`src/rtl/memory_access_stage_if.sv`:
```
// Data-memory request/response bus between the MEM stage and the data memory.
// master = MEM stage (requester), slave = memory.
interface memory_access_stage_if #(
  parameter int DATA_W = 16,
  parameter int ADDR_W = 16
);
  logic              dmem_req;
  logic              dmem_we;
  logic [ADDR_W-1:0] dmem_addr;
  logic [DATA_W-1:0] dmem_wdata;
  logic [DATA_W-1:0] dmem_rdata;
  logic              dmem_ready;

  modport master (
    output dmem_req,
    output dmem_we,
    output dmem_addr,
    output dmem_wdata,
    input  dmem_rdata,
    input  dmem_ready
  );

  modport slave (
    input  dmem_req,
    input  dmem_we,
    input  dmem_addr,
    input  dmem_wdata,
    output dmem_rdata,
    output dmem_ready
  );
endinterface

```
`src/rtl/memory_access_stage.sv`:
```
// MEM stage: issues loads/stores over a req/ready bus and stalls the front end.
// Define MEM_TIMEOUT_EN to abort accesses after TIMEOUT wait cycles (sticky mem_error).
module memory_access_stage #(
  parameter int DATA_W = 16,
  parameter int ADDR_W = 16,
  parameter int RD_W   = 4
`ifdef MEM_TIMEOUT_EN
  ,
  parameter int TIMEOUT = 15
`endif
) (
  input  logic              clk,
  input  logic              reset,
  input  logic              mem_read_in,
  input  logic              mem_write_in,
  input  logic              wre_in,
  input  logic              wb_sel_in,
  input  logic [RD_W-1:0]   rd_in,
  input  logic [DATA_W-1:0] alu_result_in,
  input  logic [DATA_W-1:0] store_data_in,
  memory_access_stage_if.master dmem,
  output logic              stall,
  output logic              wre_memory,
  output logic              select_writeback_data_mux_memory,
  output logic [RD_W-1:0]   rd_memory,
  output logic [DATA_W-1:0] data_from_memory_out,
  output logic [DATA_W-1:0] calc_data_out,
  output logic              mem_error
);

  typedef enum logic [1:0] {
    IDLE   = 2'd0,
    ACCESS = 2'd1,
    DONE   = 2'd2
  } state_t;

  state_t state_q;
  state_t state_d;

  logic              access;
  logic              in_idle;
  logic              in_access;
  logic              done_ok;
  logic              abort;
  logic              req_o;
  logic              stall_o;
  logic              we_q;
  logic [ADDR_W-1:0] addr_q;
  logic [DATA_W-1:0] wdata_q;
  logic [DATA_W-1:0] load_q;

  assign access    = mem_read_in | mem_write_in;
  assign in_idle   = (state_q == IDLE);
  assign in_access = (state_q == ACCESS);
  assign done_ok   = in_access & dmem.dmem_ready;

  always_ff @(posedge clk or posedge reset) begin
    if (reset) state_q <= IDLE;
    else       state_q <= state_d;
  end

  always_comb begin
    state_d = state_q;
    unique case (state_q)
      IDLE:    if (access) state_d = ACCESS;
      ACCESS:  if (done_ok || abort) state_d = DONE;
      DONE:    state_d = IDLE;
      default: state_d = IDLE;
    endcase
  end

  always_comb begin
    req_o   = 1'b0;
    stall_o = 1'b0;
    unique case (state_q)
      IDLE: stall_o = access;
      ACCESS: begin
        req_o   = 1'b1;
        stall_o = 1'b1;
      end
      DONE:    stall_o = 1'b0;
      default: stall_o = 1'b0;
    endcase
  end

  // Request fields are latched once in IDLE; upstream holds the slot stable.
  always_ff @(posedge clk or posedge reset) begin
    if (reset) begin
      addr_q  <= '0;
      wdata_q <= '0;
      we_q    <= 1'b0;
    end else if (in_idle && access) begin
      addr_q  <= alu_result_in[ADDR_W-1:0];
      wdata_q <= store_data_in;
      we_q    <= mem_write_in;
    end
  end

  always_ff @(posedge clk or posedge reset) begin
    if (reset) begin
      load_q <= '0;
    end else if (done_ok && !we_q) begin
      load_q <= dmem.dmem_rdata;
    end else if (abort && !we_q) begin
      load_q <= '1;
    end
  end

`ifdef MEM_TIMEOUT_EN
  localparam int CNT_W = $clog2(TIMEOUT + 1);

  logic [CNT_W-1:0] wait_q;
  logic             err_q;

  // Abort on the TIMEOUT-th ACCESS cycle that still sees no ready.
  assign abort = in_access & ~dmem.dmem_ready &
                 (wait_q == CNT_W'(TIMEOUT - 1));

  always_ff @(posedge clk or posedge reset) begin
    if (reset)               wait_q <= '0;
    else if (!in_access)     wait_q <= '0;
    else if (!dmem.dmem_ready) wait_q <= wait_q + 1'b1;
  end

  always_ff @(posedge clk or posedge reset) begin
    if (reset)      err_q <= 1'b0;
    else if (abort) err_q <= 1'b1;
  end

  assign mem_error = err_q;
`else
  assign abort     = 1'b0;
  assign mem_error = 1'b0;
`endif

  assign dmem.dmem_req   = req_o;
  assign dmem.dmem_we    = we_q;
  assign dmem.dmem_addr  = addr_q;
  assign dmem.dmem_wdata = wdata_q;

  assign stall      = stall_o & ~reset;
  assign wre_memory = wre_in & ~stall_o & ~reset;

  assign select_writeback_data_mux_memory = wb_sel_in & ~reset;
  assign rd_memory     = reset ? '0 : rd_in;
  assign calc_data_out = reset ? '0 : alu_result_in;

  assign data_from_memory_out = load_q;

endmodule

```
`src/flat_wrapper.sv`:
```
// flat-port wrapper written by rule: the top's interface ports become plain ports
module memory_access_stage_flat 
#(
  parameter int DATA_W = 16,
  parameter int ADDR_W = 16,
  parameter int RD_W   = 4

)
  (clk, reset, mem_read_in, mem_write_in, wre_in, wb_sel_in, rd_in, alu_result_in, store_data_in, stall, wre_memory, select_writeback_data_mux_memory, rd_memory, data_from_memory_out, calc_data_out, mem_error, dmem_dmem_req, dmem_dmem_we, dmem_dmem_addr, dmem_dmem_wdata, dmem_dmem_rdata, dmem_dmem_ready);
  memory_access_stage_if #(.DATA_W(DATA_W), .ADDR_W(ADDR_W)) dmem_i ();
  input  logic clk;
  input  logic reset;
  input  logic mem_read_in;
  input  logic mem_write_in;
  input  logic wre_in;
  input  logic wb_sel_in;
  input  logic [RD_W-1:0] rd_in;
  input  logic [DATA_W-1:0] alu_result_in;
  input  logic [DATA_W-1:0] store_data_in;
  output logic stall;
  output logic wre_memory;
  output logic select_writeback_data_mux_memory;
  output logic [RD_W-1:0] rd_memory;
  output logic [DATA_W-1:0] data_from_memory_out;
  output logic [DATA_W-1:0] calc_data_out;
  output logic mem_error;
  output wire logic [$bits(dmem_i.dmem_req)-1:0] dmem_dmem_req;
  output wire logic [$bits(dmem_i.dmem_we)-1:0] dmem_dmem_we;
  output wire logic [$bits(dmem_i.dmem_addr)-1:0] dmem_dmem_addr;
  output wire logic [$bits(dmem_i.dmem_wdata)-1:0] dmem_dmem_wdata;
  input wire logic [$bits(dmem_i.dmem_rdata)-1:0] dmem_dmem_rdata;
  input wire logic [$bits(dmem_i.dmem_ready)-1:0] dmem_dmem_ready;
  assign dmem_dmem_req = dmem_i.dmem_req;
  assign dmem_dmem_we = dmem_i.dmem_we;
  assign dmem_dmem_addr = dmem_i.dmem_addr;
  assign dmem_dmem_wdata = dmem_i.dmem_wdata;
  assign dmem_i.dmem_rdata = dmem_dmem_rdata;
  assign dmem_i.dmem_ready = dmem_dmem_ready;
  memory_access_stage #(.DATA_W(DATA_W), .ADDR_W(ADDR_W), .RD_W(RD_W)) u_core (.clk(clk), .reset(reset), .mem_read_in(mem_read_in), .mem_write_in(mem_write_in), .wre_in(wre_in), .wb_sel_in(wb_sel_in), .rd_in(rd_in), .alu_result_in(alu_result_in), .store_data_in(store_data_in), .dmem(dmem_i), .stall(stall), .wre_memory(wre_memory), .select_writeback_data_mux_memory(select_writeback_data_mux_memory), .rd_memory(rd_memory), .data_from_memory_out(data_from_memory_out), .calc_data_out(calc_data_out), .mem_error(mem_error));
endmodule
```
`config.mk`:
```
export PLATFORM = asap7
export DESIGN_NAME = memory_access_stage_flat
export DESIGN_NICKNAME = d
export VERILOG_FILES = /design/src/rtl/memory_access_stage_if.sv /design/src/rtl/memory_access_stage.sv /design/src/flat_wrapper.sv
export SDC_FILE = /design/constraint.sdc
export NUM_CORES = 1
export LEC_CHECK = 0
export ABC_AREA = 1
export BUFFER_PORTS_ARGS = -buffer_cell BUFx2_ASAP7_75t_R
export CAP_MARGIN = 30
export CORE_UTILIZATION = 45
export CORNER = BC
export CTS_CLUSTER_DIAMETER = 20
export DETAILED_ROUTE_END_ITERATION = 10
export PLACE_DENSITY = 0.87
export SYNTH_ARGS = -nofsm -noshare
export SYNTH_HDL_FRONTEND = slang
export SYNTH_SLANG_ARGS = --single-unit
```
`constraint.sdc`:
```
# times in ps, capacitances in fF
create_clock -name clk -period 140 [get_ports clk]
set_input_delay 7 -clock clk [delete_from_list [all_inputs] [get_ports clk]]
set_output_delay 7 -clock clk [all_outputs]
set_load 5 [all_outputs]
```
==> results of run 1 <==
[cells in the mapped netlist, types with 2 or more instances]
master	n	share of area, %
INVx1	82	8.5
OAI21x1	67	19
DFFASRHQNx1	51	46
NOR2x1	34	7.1
AOI21x1	17	4.7
NOR3x1	16	6.1
BUFx2	9	1.6
AND2x2	6	1.2
BUFx6f	4	1.4
BUFx3	3	0.62
NAND2x2	3	1.0
BUFx12f	2	1.2
INVx2	2	0.28
INVx3	2	0.35
[cell families (layout without fill, tap and decap cells)]
family	count (synthesis)	after routing
buf+inv	105	410
flops	51	51
other cells	2	52
simple gates	63	63
compound gates	84	84
[cell usage in the layout (no fill, tap or decap)]
master and instances:
DFFASRHQNx1 51, AND2x2 6, TIELOx1 1, BUFx6f 16, AOI21x1 17, NOR2x2 1
NOR3x2 16, NAND2x1 1, AND3x1 1, OR2x6 1, INVx1 81, BUFx2 284
BUFx3 13, INVx2 2, INVx3 5, NAND2x2 3, NOR2x1 34, OAI21x1 67
BUFx12f 9, TIEHIx1 51
[power by group through the flow]
stage	Combinational, mW	Clock (mW)	Sequential [mW]
2_1_floorplan	1.79	0	1.05
3_3_place_gp	2.22	0	1.06
3_5_place_dp	2.25	0	1.07
4_1_cts	2.72	0.248	1.04
5_1_grt	2.98	0.264	1.06
6_report	2.89	0.250	1.05
[worst max-delay path, cell delays in order (launching register included)]
cell and delay [ps]:
DFFASRHQNx1 50, BUFx3 19, AOI21x1 14, AND2x2 18, BUFx6f 14
[sequential cells by signal (all words and copies together) (netlist names)]
| signal | cells |
|---|---|
| u_core.dmem.dmem_wdata | 16 |
| u_core.dmem.dmem_we | 1 |
| u_core.data_from_memory_out | 16 |
| u_core.state_q | 2 |
| u_core.dmem.dmem_addr | 16 |
[layout make-up]
| type | count | area (um^2) | area share, % |
|---|---|---|---|
| tie | 52 | 2.27 | 3.11 |
| sequential | 51 | 19.3 | 26.4 |
| inverter | 86 | 3.88 | 5.31 |
| multi-input combinational | 147 | 18.9 | 25.8 |
| timing repair buffer | 316 | 26.1 | 35.7 |
| clock inverter | 2 | 0.146 | 0.199 |
| tap | 70 | 2.04 | 2.79 |
| clock buffer | 6 | 0.437 | 0.598 |
[worst max path at each step]
stage                 startpoint                        endpoint  slack [ps]  cells after the start
6_report       u_core.state_q[0]                           stall         -25                      4
5_1_grt        u_core.state_q[0]                           stall         -30                      4
4_1_cts        u_core.state_q[0]                           stall         -22                      4
3_5_place_dp   u_core.state_q[1]  u_core.data_from_memory_out[8]          -4                      5
3_3_place_gp   u_core.state_q[1]  u_core.data_from_memory_out[8]          -2                      5
2_1_floorplan  u_core.state_q[1]        u_core.dmem.dmem_addr[0]          -5                      6
[per-stage QoR]
stage | cell area, um^2 | hold WS [ps] | util (%) | setup slack [ps]
after floorplan | 44.6 | 2.30 | - | -4.79
after global placement | 55.9 | 19.1 | 61.6 | -2.27
after detailed placement | 55.9 | 19.4 | 61.6 | -4.15
after CTS | 69.0 | -24.8 | 76.0 | -22.4
after global routing | 73.1 | -0.556 | 80.5 | -29.8
final | 73.1 | 2.00 | 80.5 | -25.3
[layer usage]
layer	track usage, %	up-vias	part of all wire (%)
M1	-	1552	-
M5	3.21	0	4.1
M7	0	-	0
M3	22.8	344	54
M6	0	0	0
M4	4.17	56	12
M2	20.8	2143	30
[repair_timing]
action                                 4_1_cts  5_1_grt
setup buffers                                6        2
pin swaps                                    2        1
gates resized for setup                     43       15
setup endpoints to repair                   53       54
gates cloned                                 7        1
hold buffers                               117       34
endpoints found under the hold margin       67       17
==> impl_metrics.tcl, run 1 <==
set metrics [dict create \
    status "complete, but fails checks" \
    failing_checks "negative setup slack" \
    dp.cells 555 \
    cell_count_of_the_worst_hold_path 5 \
    internal-power_mw 2.16 \
    die-area_um2 136 \
    cts_tree "built" \
    crit_path_end_kind "output port" \
    final-hold-violation-count 0 \
    worst_slew_pin_slew_ps 91.4 \
    num_rows 35 \
    initial_core_util_pct 46.4 \
    fillers 370 \
    vias_per_cell 5.61 \
    clock_slew_seen_by_the_registers_of_the_worst_setup_and_hold_paths_ps 38 \
    wl_mm 1.32 \
    yosys_register_bits 51 \
    yosysUniqueCellTypes 21 \
    static_leak_nw 34.8 \
    power.sequential.fraction_pct 25.1 \
    syn2layout_area_growth_pct 73.6 \
    fin_tns_setup_ps -637 \
    r2r_path_start "u_core.state_q[1]" \
    final-instance-count-excl-fill 730 \
    synth_simple_gate_area_share_pct 16.4 \
    pin_count_of_the_biggest_net_entering_global_routing 36 \
    worstPathArrival_ps 158 \
    timing.setup.critical_path_class "flop to output port" \
    power.clock.fraction_pct 6.0 \
    synth_flop_cell "DFFASRHQNx1" \
    reg2reg_slack_ps -22 \
    category_of_the_worst_setup_path_launch_point "flop" \
    min_delay_worst_endpoint "u_core.data_from_memory_out[6]" \
    routed_wire_length_on_m3_um 717 \
    fin_worst_skew_ps 4.31 \
    drt_drc_violations_left 0 \
    layout_min_cycle_time_ps 165 \
    rsz_0062_raised_after_global_routing "yes" \
    cts_buffer_depth 2 \
    path_max_fanout 2 \
    cp_data_required_time_ps 133 \
    ioPinCount 133 \
    postSynth.asyncResetShare_pct 100 \
    grt_pass1_vias 3897 \
    power.density_cell_area_mw_per_mm2 57300 \
    adder_cell_area_share_of_the_yosys_netlist_pct 0 \
    drt-m2-wl_um 392 \
    worst_r2r_endpoint "u_core.data_from_memory_out[1]" \
    layout-drive-gt1-share_pct 53.9 \
    ys_seq_area_share_pct 45.9 \
    numCtsBuffers 5 \
    timing.final.max_slew_violations 0 \
    htree_num_levels 2 \
    clockRootBuffer "BUFx2" \
    worstSkewPairLatency_ps 42 \
    comb_power_share_pct 68.9 \
    timing.slew.headroom_pct 71.4 \
    post_synth_xor_area_fraction_pct 0 \
    setup_ws_ps -25.3 \
    peakVddDrop_mv 18.1 \
    numClockSinks 51 \
    synth_compound_gate_area_share_pct 23.3 \
    wire_length_of_the_first_global_routing_pass_mm 1.85 \
    postSynthAreaPerCell_um2 0.138 \
    netSwitchingPower_mw 2.03 \
    portBuffers 131 \
    final_antenna_net_count 0 \
    reg2reg_depth 6 \
    detail_route.first_pass.iterations 3 \
    route.detailed.wl_per_inst_um 1.80 \
    hpwl_um 720 \
    max-cap-violations 0 \
    design.final.nets 718 \
    final_worst_path_cycle_share_pct 118 \
    netlist_instances 305 \
    dieWidth_um 11.7 \
    hold_path_startpoint "dmem_dmem_rdata[6]" \
    grt_use_total_pct 10.5 \
    synth_comb_area_leader "compound AO/OA/AOI/OAI gates" \
    floorplan.core_area_um2 90.8 \
    grt_overflow 0 \
    antenna_fix_cells 0 \
    class_of_the_worst_hold_path "input port to flop" \
    netSwitchingFraction_pct 48.5 \
    number_of_warnings_printed_during_yosys_synthesis 1 \
    detailedRoute.firstIterationViolations 59 \
    fmax_ghz 6.05 \
    routabilityCongestion 0.562 \
    setup-violations-final 53 \
    dr_total_vias 4095 \
    dieHeight_um 11.7 \
    wl_m4_um 153 \
    total_power_mw 4.19 \
    netlist_area_um2 42.1 \
]
Power figures use the tool's default switching activity.
==> run 2, diff against run 1 <==
--- a/config.mk
+++ b/config.mk
@@ -13,6 +13,7 @@
 export CTS_CLUSTER_DIAMETER = 20
 export DETAILED_ROUTE_END_ITERATION = 10
 export PLACE_DENSITY = 0.87
+export REMOVE_ABC_BUFFERS = 1
 export SYNTH_ARGS = -nofsm -noshare
 export SYNTH_HDL_FRONTEND = slang
 export SYNTH_SLANG_ARGS = --single-unit
==> run 2 against run 1 <==
- the run still ends with negative setup slack unresolved
- cell count is 3.2% lower
- power is 8.3% lower
- cell area is 5.0% lower
- core utilization is 4.0 points lower
- sequential share of layout area is 1.4 points higher
- flip-flop and latch count stayed put
- first-iteration DRC count is 53% lower
- critical endpoint is now u_core.dmem.dmem_addr[10]
- largest cell class unchanged
- highest routed layer unchanged
==> impl_metrics.tcl, run 2 (same netlist as run 1, synthesis figures left out) <==
set metrics [dict create \
    routabilityCongestion 0.592 \
    cts_tree "built" \
    ioPinCount 133 \
    initial_core_util_pct 46.4 \
    route.detailed.wl_per_inst_um 1.68 \
    layout_min_cycle_time_ps 162 \
    layout_commonest_cell "BUFx2" \
    timing.slew.headroom_pct 62.8 \
    numCtsBuffers 5 \
    dieWidth_um 11.7 \
    fin_worst_skew_ps 4.05 \
    vias_per_cell 5.54 \
    numClockSinks 51 \
    r2r_path_start "u_core.state_q[1]" \
    hpwl_um 752 \
    final_worst_path_cycle_share_pct 116 \
    pin_count_of_the_biggest_net_entering_global_routing 42 \
    drt-m2-wl_um 345 \
    antenna_fix_cells 0 \
    final_antenna_net_count 0 \
    detailedRoute.firstIterationViolations 28 \
    fin_tns_setup_ps -790 \
    power.density_cell_area_mw_per_mm2 55300 \
    dr_total_vias 3919 \
    post_placement_worst_setup_slack_ps 1.12 \
    routed_wire_length_on_m3_um 615 \
    dieHeight_um 11.7 \
    layout-drive-gt1-share_pct 51.8 \
    wl_mm 1.19 \
    num_rows 35 \
    floorplan.core_area_um2 90.8 \
    setup_ws_ps -22.0 \
    timing.setup.critical_path_class "flop to flop" \
    grt_use_total_pct 10.4 \
    hold_path_startpoint "dmem_dmem_rdata[12]" \
    detail_route.first_pass.iterations 4 \
    peakVddDrop_mv 18.5 \
    htree_num_levels 2 \
    failing_checks "negative setup slack" \
    wl_m4_um 164 \
    layout_common_cells "BUFx2, INVx1, OAI21x1" \
    worstPathArrival_ps 191 \
    setup-violations-final 53 \
    status "complete, but fails checks" \
    grt_pass1_vias 3989 \
    clock_slew_seen_by_the_registers_of_the_worst_setup_and_hold_paths_ps 33 \
    wire_length_of_the_first_global_routing_pass_mm 1.84 \
    grt_overflow 0 \
    fmax_ghz 6.17 \
    max-cap-violations 0 \
    path_max_fanout 16 \
    cp_data_required_time_ps 169 \
    portBuffers 131 \
    timing.final.max_slew_violations 0 \
    final-hold-violation-count 0 \
    drt_drc_violations_left 0 \
    category_of_the_worst_setup_path_launch_point "flop" \
    cts_buffer_depth 2 \
    static_leak_nw 31.5 \
    rsz_0062_raised_after_global_routing "yes" \
    class_of_the_worst_hold_path "input port to flop" \
    die-area_um2 136 \
    design.final.nets 695 \
    worst_slew_pin_slew_ps 119 \
    worstSkewPairLatency_ps 42 \
    syn2layout_area_growth_pct 64.9 \
    critPathLaunch "u_core.state_q[1]" \
    clockRootBuffer "BUFx2" \
    crit_path_end_kind "flop" \
]
[run 2: changes by cell type in the layout (fill, tap and decap cells not counted), moves of 2 or more]
cell	before	now
BUFx6f	16	10
BUFx10	0	2
BUFx12f	9	1
BUFx2	284	272
NOR3x1	0	3
NOR3x2	16	13
INVx3	5	1
[run 2: path summary, 6_finish.rpt]
check / to / slack, ps / depth (start not counted)
setup / recovery: u_core.dmem.dmem_addr[10] / -22 / 6
hold / removal: u_core.data_from_memory_out[12] / 2 / 5
setup reg to reg: u_core.dmem.dmem_addr[10] / -22 / 6
hold reg to reg: u_core.dmem.dmem_wdata[9] / 46 / 3
max in group asynchronous: u_core.data_from_memory_out[6] / 82 / 4
min in group asynchronous: u_core.dmem.dmem_wdata[6] / 4 / 4
[run 2: per-layer routing]
metal / share of wire (%) / track usage [%] / vias to the layer above
M1: - / - / 1506
M2: 29 / 19.4 / 2057
M3: 52 / 21.8 / 291
M4: 14 / 6.03 / 65
M5: 5.1 / 3.55 / 0
M6: 0 / 0 / 0
M7: 0 / 0 / -
[run 2: through the flow]
step	cells	area [um^2]	total power, mW	util [%]	hold WS (ps)
3_3_place_gp	558	56.1	3.28	61.8	18.7
2_1_floorplan	336	42.2	2.66	-	2.30
3_5_place_dp	558	56.1	3.31	61.8	18.8
5_1_grt	707	69.5	3.97	76.5	0.285
4_1_cts	685	66.4	3.74	73.1	-23.2
6_report	707	69.5	3.84	76.5	1.65
[run 2: repair_timing]
| item | 4_1_cts | 5_1_grt |
|---|---|---|
| resized for setup | 17 | 17 |
| pin swaps | 1 | 0 |
| hold endpoints to repair | 61 | 21 |
| setup buffers | 3 | 0 |
| hold buffers | 115 | 23 |
| gates cloned | 1 | 0 |
| endpoints found under the setup margin | 34 | 54 |
[run 2: layout make-up]
class | instances | area (um^2)
Timing Repair Buffer | 293 | 22.8
Fill cell | 386 | 21.4
Sequential cell | 51 | 19.3
Multi-Input combinational cell | 147 | 18.4
Inverter | 86 | 3.88
Tie cell | 52 | 2.27
Tap cell | 70 | 2.04
Clock buffer | 8 | 0.744
[run 2: report_power, final]
group / switching (mW) / internal [mW] / total, mW
clock network: 0.170 / 0.116 / 0.285
logic: 1.64 / 0.877 / 2.52
registers: 0.0879 / 0.951 / 1.04
[run 2: critical path, stage by stage, from the launching register on]
cell and delay [ps]:
DFFASRHQNx1 47, BUFx6f 15, BUFx3 16, NAND2x2 9, OR2x2 23, BUFx6f 21, OAI21x1 12
==> run 3, diff against run 2 <==
--- a/config.mk
+++ b/config.mk
@@ -8,11 +8,12 @@
 export ABC_AREA = 1
 export BUFFER_PORTS_ARGS = -buffer_cell BUFx2_ASAP7_75t_R
 export CAP_MARGIN = 30
-export CORE_UTILIZATION = 45
+export CORE_UTILIZATION = 46
 export CORNER = BC
+export CTS_BUF_LIST = BUFx4_ASAP7_75t_R BUFx8_ASAP7_75t_R
 export CTS_CLUSTER_DIAMETER = 20
 export DETAILED_ROUTE_END_ITERATION = 10
-export PLACE_DENSITY = 0.87
+export PLACE_DENSITY = 0.88
 export REMOVE_ABC_BUFFERS = 1
 export SYNTH_ARGS = -nofsm -noshare
 export SYNTH_HDL_FRONTEND = slang
==> run 3 against run 2 <==
- the flow still finishes with violations (negative setup slack)
- die area down 1.8%
- setup slack got worse by 2.2 ps
- clock skew down 2.0 ps
- sequential share of layout area increased by 0.12 points
- combinational power increased by 2%
- global-route usage shrank 0.33 points
- clock-buffer cell count down 2
- non-clock buffer count up 4
- first-iteration DRC count rose by 120%
- clock power hardly changed
- critical endpoint is now stall
- largest power group unchanged
- highest routed layer unchanged
==> impl_metrics.tcl, run 3 (same netlist as run 1, synthesis figures left out) <==
set metrics [dict create \
    power.density_cell_area_mw_per_mm2 56200 \
    grt_pass1_vias 3883 \
    htree_num_levels 2 \
    status "complete, but fails checks" \
    layout_min_cycle_time_ps 164 \
    timing.final.max_slew_violations 0 \
    layout_common_cells "BUFx2, INVx1, OAI21x1" \
    vias_per_cell 5.57 \
    final_worst_path_cycle_share_pct 117 \
    timing.setup.critical_path_class "flop to output port" \
    dr.max_layer_used "M5" \
    portBuffers 131 \
    crit_path_end_kind "output port" \
    ioPinCount 133 \
    clockRootBuffer "BUFx4" \
    fmax_ghz 6.09 \
    wl_mm 1.14 \
    dp.cells 556 \
    dieWidth_um 11.6 \
    path_max_fanout 3 \
    worst_slew_pin_slew_ps 72.3 \
    postPlaceCellArea_um2 55.8 \
    setup_ws_ps -24.2 \
    timing.slew.headroom_pct 77.4 \
    worstPathArrival_ps 157 \
    rsz_0062_raised_after_global_routing "yes" \
    worstSkewPairLatency_ps 43 \
    design.final.nets 699 \
    cts_tree "built" \
    grt_use_total_pct 10.1 \
    syn2layout_area_growth_pct 64.2 \
    num_rows 35 \
    total_power_mw 3.89 \
    drt_drc_violations_left 0 \
    peakVddDrop_mv 20.4 \
    die-area_um2 134 \
    routed_wire_length_on_m3_um 572 \
    finish.instance_area_um2 69.2 \
    initial_core_util_pct 46.9 \
    dr_total_vias 3961 \
    wire_length_of_the_first_global_routing_pass_mm 1.77 \
    max-cap-violations 0 \
    fin_worst_skew_ps 2.04 \
    drt-m2-wl_um 339 \
    grt_overflow 0 \
    final-instance-count-excl-fill 711 \
    category_of_the_worst_setup_path_launch_point "flop" \
    wl_m4_um 182 \
    antenna_fix_cells 0 \
    detail_route.first_pass.iterations 4 \
    final_core_utilization_pct 77.0 \
    failing_checks "negative setup slack" \
    class_of_the_worst_hold_path "input port to flop" \
    cts_buffer_depth 2 \
    cp_data_required_time_ps 133 \
    detailedRoute.firstIterationViolations 61 \
    dieHeight_um 11.6 \
    layout_commonest_cell "BUFx2" \
    final_antenna_net_count 0 \
    route.detailed.wl_per_inst_um 1.60 \
    floorplan.core_area_um2 89.8 \
    setup-violations-final 47 \
    final-hold-violation-count 0 \
    routabilityCongestion 0.571 \
    numCtsBuffers 5 \
    hpwl_um 749 \
    layout-drive-gt1-share_pct 51.0 \
    pin_count_of_the_biggest_net_entering_global_routing 28 \
    static_leak_nw 31.8 \
    clock_slew_seen_by_the_registers_of_the_worst_setup_and_hold_paths_ps 21 \
    numClockSinks 51 \
]
[run 3: final timing paths]
| check | slack [ps] | depth (start not counted) | endpoint | start |
|---|---|---|---|---|
| max reg2reg | -11 | 7 | u_core.data_from_memory_out[11] | u_core.state_q[1] |
| min reg2reg | 45 | 3 | u_core.dmem.dmem_addr[14] | u_core.dmem.dmem_addr[14] |
| min | 3 | 5 | u_core.data_from_memory_out[15] | dmem_dmem_rdata[15] |
| min in group asynchronous | 12 | 5 | u_core.dmem.dmem_addr[12] | reset |
| max | -24 | 5 | stall | u_core.state_q[1] |
| max in group asynchronous | 90 | 5 | u_core.dmem.dmem_wdata[7] | reset |
[run 3: worst max-delay path, stage by stage, from the launching register on]
cell and delay (ps):
DFFASRHQNx1 45, BUFx3 18, INVx3 7, AOI21x1 12, AND2x2 17, BUFx6f 14
[run 3: per-stage QoR]
stage	hold slack [ps]	setup slack, ps	setup TNS, ps
3_3_place_gp	19.2	4.74	0
6_report	2.80	-24.2	-268
5_1_grt	1.97	-29.5	-487
4_1_cts	-22.8	-26.6	-104
2_1_floorplan	2.30	-99.1	-3477
3_5_place_dp	19.3	2.25	0
[run 3: repair_timing]
item / CTS / global route
setup endpoints to repair: 19 / 52
hold endpoints to repair: 55 / 12
pin swaps: 7 / 6
hold buffers: 114 / 23
gates cloned: 0 / 1
setup buffers: 4 / 7
gates resized for setup: 17 / 17
[run 3: per-layer routing]
metal,track usage (%),vias up
M1,-,1520
M5,2.77,0
M3,21.0,332
M7,0,-
M6,0,0
M2,20.0,2058
M4,5.56,51
[run 3: power by group]
part,switching [mW],leakage (nW),internal (mW)
Combinational,1.62,25.3,0.940
Clock,0.175,0.554,0.110
Sequential,0.0897,5.98,0.951
[run 3: area by class of cell]
class,count,area [um^2]
inverter,86,3.86
multi-input combinational,147,17.5
timing repair buffer,297,23.4
tie,52,2.27
fill,384,20.6
tap,70,2.04
clock inverter,2,0.146
sequential,51,19.3
clock buffer,6,0.612
